### src/rtl/huff_sym_decode.sv
// Huffman symbol decoder: collects a left-justified window of stream bits,
// looks it up in the code table, emits the symbol and drops the code bits.
module huff_sym_decode #(
  parameter int HUFF_CODE_LEN = 8,
  parameter int HUFF_LEN_LEN  = $clog2(HUFF_CODE_LEN + 1),
  parameter int SYM_W         = 9
) (
  input  logic                     clk,
  input  logic                     rst_n,
  input  logic                     start,
  input  logic                     in_valid,
  input  logic                     in_bit,
  output logic                     in_ready,
  input  logic                     flush,
  output logic                     tbl_rd,
  output logic [HUFF_CODE_LEN-1:0] tbl_addr,
  input  logic [SYM_W-1:0]         tbl_sym,
  input  logic [HUFF_LEN_LEN-1:0]  tbl_len,
  output logic                     sym_valid,
  output logic [SYM_W-1:0]         sym_data,
  output logic [HUFF_LEN_LEN-1:0]  sym_len,
  input  logic                     sym_ready,
  output logic                     done,
  output logic                     err
);

  localparam logic [2:0] S_FILL   = 3'd0;
  localparam logic [2:0] S_LOOKUP = 3'd1;
  localparam logic [2:0] S_WAIT   = 3'd2;
  localparam logic [2:0] S_OUT    = 3'd3;
  localparam logic [2:0] S_ERR    = 3'd4;

  localparam logic [HUFF_LEN_LEN-1:0] FULL = HUFF_LEN_LEN'(HUFF_CODE_LEN);

  logic [2:0]               state, state_nx;
  logic [HUFF_CODE_LEN-1:0] win, win_nx;
  logic [HUFF_LEN_LEN-1:0]  cnt, cnt_nx;
  logic                     flush_seen, flush_seen_nx;
  logic [SYM_W-1:0]         sym_data_nx;
  logic [HUFF_LEN_LEN-1:0]  sym_len_nx;
  logic                     in_ready_nx, done_nx;
  logic                     bit_take;
  logic [HUFF_CODE_LEN-1:0] bit_mask;

  assign bit_take = in_valid & in_ready;
  // New bit lands just below the valid bits; everything under cnt is zero.
  assign bit_mask = {in_bit, {(HUFF_CODE_LEN-1){1'b0}}} >> cnt;

  assign tbl_rd    = (state == S_LOOKUP);
  assign tbl_addr  = win;
  assign sym_valid = (state == S_OUT);
  assign err       = (state == S_ERR);

  always_comb begin
    state_nx      = state;
    win_nx        = win;
    cnt_nx        = cnt;
    flush_seen_nx = flush_seen;
    sym_data_nx   = sym_data;
    sym_len_nx    = sym_len;
    if (start) begin
      state_nx      = S_FILL;
      win_nx        = '0;
      cnt_nx        = '0;
      flush_seen_nx = 1'b0;
    end else begin
      if (flush && state != S_ERR) flush_seen_nx = 1'b1;
      case (state)
        S_FILL: begin
          if (bit_take) begin
            win_nx = win | bit_mask;
            cnt_nx = cnt + 1'b1;
          end
          if (cnt == FULL || (flush_seen && cnt != '0)) state_nx = S_LOOKUP;
        end
        S_LOOKUP: state_nx = S_WAIT;
        S_WAIT: begin
          // A code longer than the remaining bits can only mean a truncated stream.
          if (tbl_len == '0 || tbl_len > cnt) begin
            state_nx = S_ERR;
          end else begin
            sym_data_nx = tbl_sym;
            sym_len_nx  = tbl_len;
            state_nx    = S_OUT;
          end
        end
        S_OUT: begin
          if (sym_ready) begin
            win_nx   = win << sym_len;
            cnt_nx   = cnt - sym_len;
            state_nx = S_FILL;
          end
        end
        S_ERR:   state_nx = S_ERR;
        default: state_nx = S_FILL;
      endcase
    end
    in_ready_nx = (state_nx == S_FILL) && (cnt_nx < FULL) && !flush_seen_nx;
    done_nx     = (state_nx == S_FILL) && flush_seen_nx && (cnt_nx == '0);
  end

  // in_ready and done are registered so every output is 0 while in reset.
  always_ff @(posedge clk or negedge rst_n) begin
    if (!rst_n) begin
      state      <= S_FILL;
      win        <= '0;
      cnt        <= '0;
      flush_seen <= 1'b0;
      sym_data   <= '0;
      sym_len    <= '0;
      in_ready   <= 1'b0;
      done       <= 1'b0;
    end else begin
      state      <= state_nx;
      win        <= win_nx;
      cnt        <= cnt_nx;
      flush_seen <= flush_seen_nx;
      sym_data   <= sym_data_nx;
      sym_len    <= sym_len_nx;
      in_ready   <= in_ready_nx;
      done       <= done_nx;
    end
  end

endmodule

### config.mk
export PLATFORM = asap7
export DESIGN_NAME = huff_sym_decode
export DESIGN_NICKNAME = d
export VERILOG_FILES = /design/src/rtl/huff_sym_decode.sv
export SDC_FILE = /design/constraint.sdc
export NUM_CORES = 1
export LEC_CHECK = 0
export BUFFER_PORTS_ARGS = -buffer_cell BUFx2_ASAP7_75t_R
export CAP_MARGIN = 25
export CORE_AREA = 2.5 2.5 10.7 10.9
export CORNER = BC
export DETAILED_ROUTE_END_ITERATION = 12
export DIE_AREA = 0 0 13.2 13.4
export GPL_TIMING_DRIVEN = 0
export PLACE_DENSITY_LB_ADDON = 0.08
export SYNTH_ARGS = -nofsm -noshare
export SYNTH_HDL_FRONTEND = slang
export SYNTH_SLANG_ARGS = --single-unit
export TNS_END_PERCENT = 10
### constraint.sdc
# times in ps, capacitances in fF
create_clock -name clk -period 235 [get_ports clk]
set_input_delay 11.75 -clock clk [delete_from_list [all_inputs] [get_ports clk]]
set_output_delay 11.75 -clock clk [all_outputs]
set_load 3 [all_outputs]
==> results of run 1 <==
-- layer usage --
layer,share of wire [%],routed length [um]
M7,0,0
M2,36,277
M4,14,106
M5,3.5,27
M6,0,0
M3,47,360
-- critical path: cells and delay by family, from the launching register on --
family / cells / cell delay, ps
buffers and inverters: 2 / 27
xor gates and xnor gates: 1 / 31
DFF: 1 / 48
adders and majority gates: 2 / 41
AOI/OAI and AO/OA: 1 / 11
and+or+nand+nor: 3 / 53
-- what timing repair did --
item                                   CTS  global route
setup buffers                            1             5
setup endpoints to repair                2             2
endpoints found under the hold margin   45             2
pin swaps                                2             6
gates cloned                             0             1
gates resized for setup                  5             7
hold buffers                            14             1
-- cell usage after synthesis, drive strengths merged (6+ instances only) --
cell type	count	area share [%]
AND2	23	6.3
DFFASRHQN	31	37
AO21	21	6.2
INV	37	5.1
OA211	14	5.1
BUF	16	4.6
OA21	12	3.8
NOR2	12	3.3
AND3	12	3.3
NAND2	13	3.5
OR3	7	2.0
AND4	6	2.0
AO32	6	2.2
-- power by group through the flow --
stage / Sequential (mW) / Clock (mW) / Combinational, mW
2_1_floorplan: 0.195 / 0 / 0.233
5_1_grt: 0.196 / 0.149 / 0.333
3_3_place_gp: 0.197 / 0 / 0.296
3_5_place_dp: 0.197 / 0 / 0.296
6_report: 0.195 / 0.140 / 0.318
4_1_cts: 0.193 / 0.142 / 0.307
-- state kept, by name (all words and copies together), names as in the netlist --
| register | cells |
|---|---|
| sym_data | 9 |
| tbl_addr | 8 |
| cnt | 4 |
| sym_len | 4 |
| state | 3 |
| done | 1 |
| flush_seen | 1 |
| in_ready | 1 |
-- metrics by stage --
| step | utilization (%) | hold WS [ps] | instances | setup slack (ps) |
|---|---|---|---|---|
| 2_1_floorplan | - | -5.15 | 276 | 2.78 |
| 4_1_cts | 61.1 | 0.632 | 402 | 0.0466 |
| 3_5_place_dp | 58.0 | 29.0 | 379 | -6.51 |
| 5_1_grt | 62.1 | 0.133 | 408 | 0.758 |
| 6_report | 62.1 | 1.61 | 408 | 8.95 |
| 3_3_place_gp | 58.0 | 28.6 | 379 | -4.65 |
-- area by class of cell --
class | count | area, um2
Clock buffer | 8 | 0.787
Timing Repair Buffer | 65 | 4.83
Buffer | 15 | 1.55
Sequential cell | 31 | 11.8
Fill cell | 413 | 25.0
Tie cell | 31 | 1.36
Tap cell | 60 | 1.75
Multi-Input combinational cell | 161 | 17.3
Inverter | 37 | 1.71
-- final timing paths --
path | startpoint | endpoint | slack [ps] | cells after the start
worst max-delay path | sym_len[1]$_DFFE_PN0P_ | done$_DFF_PN0_ | 9 | 9
worst min-delay path | sym_ready | state[0]$_DFF_PN0_ | 2 | 3
worst max register to register | sym_len[1]$_DFFE_PN0P_ | done$_DFF_PN0_ | 9 | 9
worst min register to register | tbl_addr[5]$_DFFE_PN0P_ | tbl_addr[5]$_DFFE_PN0P_ | 43 | 1
max in group asynchronous | rst_n | state[2]$_DFF_PN0_ | 199 | 3
min in group asynchronous | rst_n | tbl_addr[7]$_DFFE_PN0P_ | 10 | 3
-- kinds of logic (layout without fill, tap and decap cells) --
kind of cell               count (synthesis)  count (layout)
and+or+nand+nor                           87              87
DFF                                       31              31
AOI/OAI and AO/OA                         71              71
adders and majority gates                  2               2
other                                      1              31
buffers and inverters                     53             125
xor gates and xnor gates                   1               1
==> metrics.txt, run 1 <==
status=completed; P_sw=251 uW; Mapped Cells=about 250; Clock power frac=21.5%; power per cell area=approximately 16000 nW/um2; number of vias per cell=roughly 6.4; DRT antenna net count=0; Arr. time, crit path=251 ps; routed wire length=771 um; DR pass1 iterations=2; Crit path largest cell delay=48 ps; Tot GR Track Use=under 10%; Yosys warnings=1; commonest non-fill, non-tap cell in the layout=BUFx2; CTS H-tree depth=2; Post-Syn Area=~32 um2; xor/xnor cell area share of the yosys netlist=less than 1%; Switching Share=about two fifths; P_leak=between 20 and 25 nW; main combinational cell family by area after synthesis=simple AND/OR/NAND/NOR gates; area of the core=about 66 um2; GRT M3 Usage=10.0%; worst slew pin tran=104 ps; Setup Crit Path Kind=register to register; vias in the first global route=2350; final setup vio count=0; Slowest cell on crit path=DFFASRHQNx1; Netlist cell types=40; Clock Skew=about 2.8 ps; Async S/R FF share, synth=100%; fin crit share=between 90 and 100%; Clock Sinks=31; Period minus WS final=~230 ps; Max VDD drop=3.44 mV; TritonCTS clock tree=built; simple-gate portion of the synthesized area=a little over a quarter; M4 usage=3.22%; CTS clk-pin slew, worst paths=roughly 22 ps; CP Launch Type=register; I/O Buffers=43; Pwr Total=about 650 uW; RSZ-0062 raised after global routing=no; total grt overflow=0; Setup TNS=0 ps; die height=roughly 13 um; WL/cell=around 1.9 um; max_cap viols=0; grt M2 use=a little over a tenth; Adder-Cell Fraction of Synth Area=1.27%; Compound-Gate Fraction of Synth Area=25.7%; Residual DRC=0; register area share after synthesis=36.6%; Die Width=approximately 13 um; nets@finish=369; first-pass GRT wire length=around 1200 um; num ports=46; Root Buffer=BUFx2; most frequent cells in the layout=BUFx2 (71), INVx1 (35), DFFASRHQNx1 (31), TIEHIx1 (31), AND2x2 (21); gp weighted congestion=about 0.55; worst min path class=input port to register; num rows=30; Inserted Clock Buffers=5; post-place instance area=around 38 um2; Final Slew Violations=0; DRT iter0 DRCs=between 70 and 80; Yosys reg bits=31; Skew-Pair Late Insertion Delay=37 ps; design area=roughly 40 um2; share of layout cells above drive strength 1=between 40% and 50%; Starting Density=between 40% and 50%; Sequential Power Share=29.8%; crit-path cells=BUFx6f > INVx6 > FAx1 > FAx1 > XNOR2x2 > AND4x1 > AOI22x1 > AND2x4 > AND4x1; Die Area=177 um2; Synth Flop Type=DFFASRHQNx1; CTS max path bufs=2; Max-Slew Margin vs Limit=67.4%; CP max FO=9; Int Power=approximately 400 uW; Setup crit end kind=register; Avg Cell Area, Syn=between 0.1 and 0.15 um2; vias=2597; combinational share of power=between 40% and 50%; Post-DP HPWL=~600 um; worst endpoint required time=approximately 260 ps; GR peak layer=M2; Area growth, synth to finish=27.8%; largest net degree at the start of global routing=32; count of final hold-check violations=0; fmax=between 4000 and 5000 MHz; antenna fix cells=0
Note: power is estimated with default switching activity, not from simulation.
==> run 2, diff against run 1 <==
--- a/config.mk
+++ b/config.mk
@@ -7,10 +7,10 @@
 export LEC_CHECK = 0
 export BUFFER_PORTS_ARGS = -buffer_cell BUFx2_ASAP7_75t_R
 export CAP_MARGIN = 25
-export CORE_AREA = 2.5 2.5 10.7 10.9
+export CORE_AREA = 2.5 2.5 9.8 11.8
 export CORNER = BC
 export DETAILED_ROUTE_END_ITERATION = 12
-export DIE_AREA = 0 0 13.2 13.4
+export DIE_AREA = 0 0 12.3 14.3
 export GPL_TIMING_DRIVEN = 0
 export PLACE_DENSITY_LB_ADDON = 0.08
 export SYNTH_ARGS = -nofsm -noshare
==> metrics.txt, run 2 (same netlist as run 1, synthesis figures left out) <==
status=completed; Sequential Power Share=between 20% and 30%; Residual DRC=0; CTS max path bufs=2; Reg area=about 12 um2; Clock power frac=22.9%; Post-DP HPWL=605 um; commonest non-fill, non-tap cell in the layout=BUFx2; Setup crit end kind=register; Inserted Clock Buffers=5; num ports=46; I/O Buffers=43; Int Power=412 uW; max_cap viols=0; max FFs per register=9; setup ws final=8.33 ps; Max-Slew Margin vs Limit=67.8%; worst min path class=input port to register; Period minus WS final=227 ps; Switching Share=about two fifths; fin crit share=96.5%; Skew-Pair Late Insertion Delay=approximately 38 ps; Tot GR Track Use=approximately 5.3%; vias in the first global route=~2400; R2R cell count=9; Clock Sinks=31; Max VDD drop=between 3 and 4 mV; DRT iter0 DRCs=55; most frequent cells in the layout=BUFx2 (70), INVx1 (35), DFFASRHQNx1 (31), TIEHIx1 (31), AND2x2 (22); combinational share of power=approximately half; Arr. time, crit path=about 250 ps; power per cell area=around 16000 nW/um2; largest net degree at the start of global routing=32; num rows=33; final setup vio count=0; placed cells=between 300 and 400; nets@finish=~370; share of layout cells above drive strength 1=a little under half; worst r2r src=cnt[0]$_DFF_PN0_; P_sw=259 uW; non-filler cells, final=around 420; first-pass GRT wire length=between 1000 and 1500 um; die height=about 14 um; Worst R2R End=done$_DFF_PN0_; Multi-input gate area=about 17 um2; WHS Path Cells=3; gp weighted congestion=~0.56; vias=2640; worst slew pin tran=between 100 and 150 ps; hold endpoint=state[0]$_DFF_PN0_; WL/cell=approximately 1.9 um; Clock Skew=3.33 ps; Starting Density=around half; fmax=4410 MHz; Die Width=12.3 um; Die Area=between 150 and 200 um2; total grt overflow=0; TritonCTS clock tree=built; DRT antenna net count=0; FILL cells=383; Worst Hold Launch=sym_ready; Setup Crit Path Kind=register to register; DR pass1 iterations=4; Largest Register=sym_data; antenna fix cells=0; count of final hold-check violations=0; Finished Core Util=between 60% and 70%; Root Buffer=BUFx2; P_leak=approximately 23 nW; routed wire length=774 um; worst endpoint required time=between 200 and 300 ps; CP max FO=8; CTS H-tree depth=2; r2r setup slk=between 8 and 9 ps; Final Slew Violations=0; number of vias per cell=approximately 6.3; Area growth, synth to finish=29.2%; CTS clk-pin slew, worst paths=24 ps; area of the core=about 64 um2; RSZ-0062 raised after global routing=no; CP Launch Type=register; pre-CTS WS=-3.21 ps
-- run 2: stage by stage --
stage	TNS (ps)	cell area, um2	total power [mW]	hold WS, ps
floorplan	0	33.4	0.429	-5.15
global placement	-4.94	38.5	0.491	28.3
detailed placement	-3.21	38.5	0.493	28.3
CTS	0	40.6	0.656	0.345
global route	0	41.5	0.695	0.0722
finish	0	41.5	0.671	0.436
-- run 2: cell type report --
type | count | area share [%]
clock buffers | 7 | 1.86
repair buffers | 68 | 12.3
multi-input cells | 161 | 41.6
plain buffers | 15 | 3.73
flip-flops and latches | 31 | 28.3
clock inverters | 1 | 0.176
well taps | 66 | 4.64
inverters | 37 | 4.11
tie cells | 31 | 3.27
-- run 2: how the worst max path moves through the flow --
stage | from | endpoint | slack, ps | depth (start not counted)
finish | cnt[0]$_DFF_PN0_ | done$_DFF_PN0_ | 8 | 9
global route | cnt[0]$_DFF_PN0_ | done$_DFF_PN0_ | 0.9 | 9
CTS | sym_len[0]$_DFFE_PN0P_ | done$_DFF_PN0_ | 0.4 | 10
detailed placement | sym_len[0]$_DFFE_PN0P_ | done$_DFF_PN0_ | -3 | 9
global placement | sym_len[0]$_DFFE_PN0P_ | done$_DFF_PN0_ | -5 | 9
floorplan | sym_len[0]$_DFFE_PN0P_ | done$_DFF_PN0_ | 3 | 10
-- run 2: repair_timing --
action | in CTS | in global routing
pin swaps | 4 | 4
setup endpoints to repair | 2 | 2
hold buffers | 14 | 1
resized for setup | 5 | 7
setup buffers | 2 | 7
cloned | 0 | 1
hold endpoints to repair | 46 | 7
-- run 2: critical path, cell delays in order, from the launching register on --
cell         delay, ps
DFFASRHQNx1         45
BUFx6f              17
AND2x4              15
FAx1                16
FAx1                24
XNOR2x2             30
AND4x1              15
AOI22x1             10
AND2x2              19
AND4x1              22
-- run 2: per-layer routing --
metal | track usage (%) | vias up | part of all wire (%) | wire length (um)
M2 | 9.88 | 1453 | 34 | 262
M5 | 1.37 | 0 | 3.0 | 23
M1 | - | 1025 | - | -
M7 | 0 | - | 0 | 0
M4 | 2.71 | 27 | 10 | 80
M3 | 11.4 | 135 | 53 | 407
M6 | 0 | 0 | 0 | 0
-- run 2: power by group through the flow --
stage / clock [mW] / sequential, mW / combinational [mW]
after floorplan: 0 / 0.195 / 0.233
after global placement: 0 / 0.197 / 0.295
after detailed placement: 0 / 0.197 / 0.296
after CTS: 0.155 / 0.193 / 0.308
after global routing: 0.161 / 0.196 / 0.339
final: 0.154 / 0.194 / 0.323
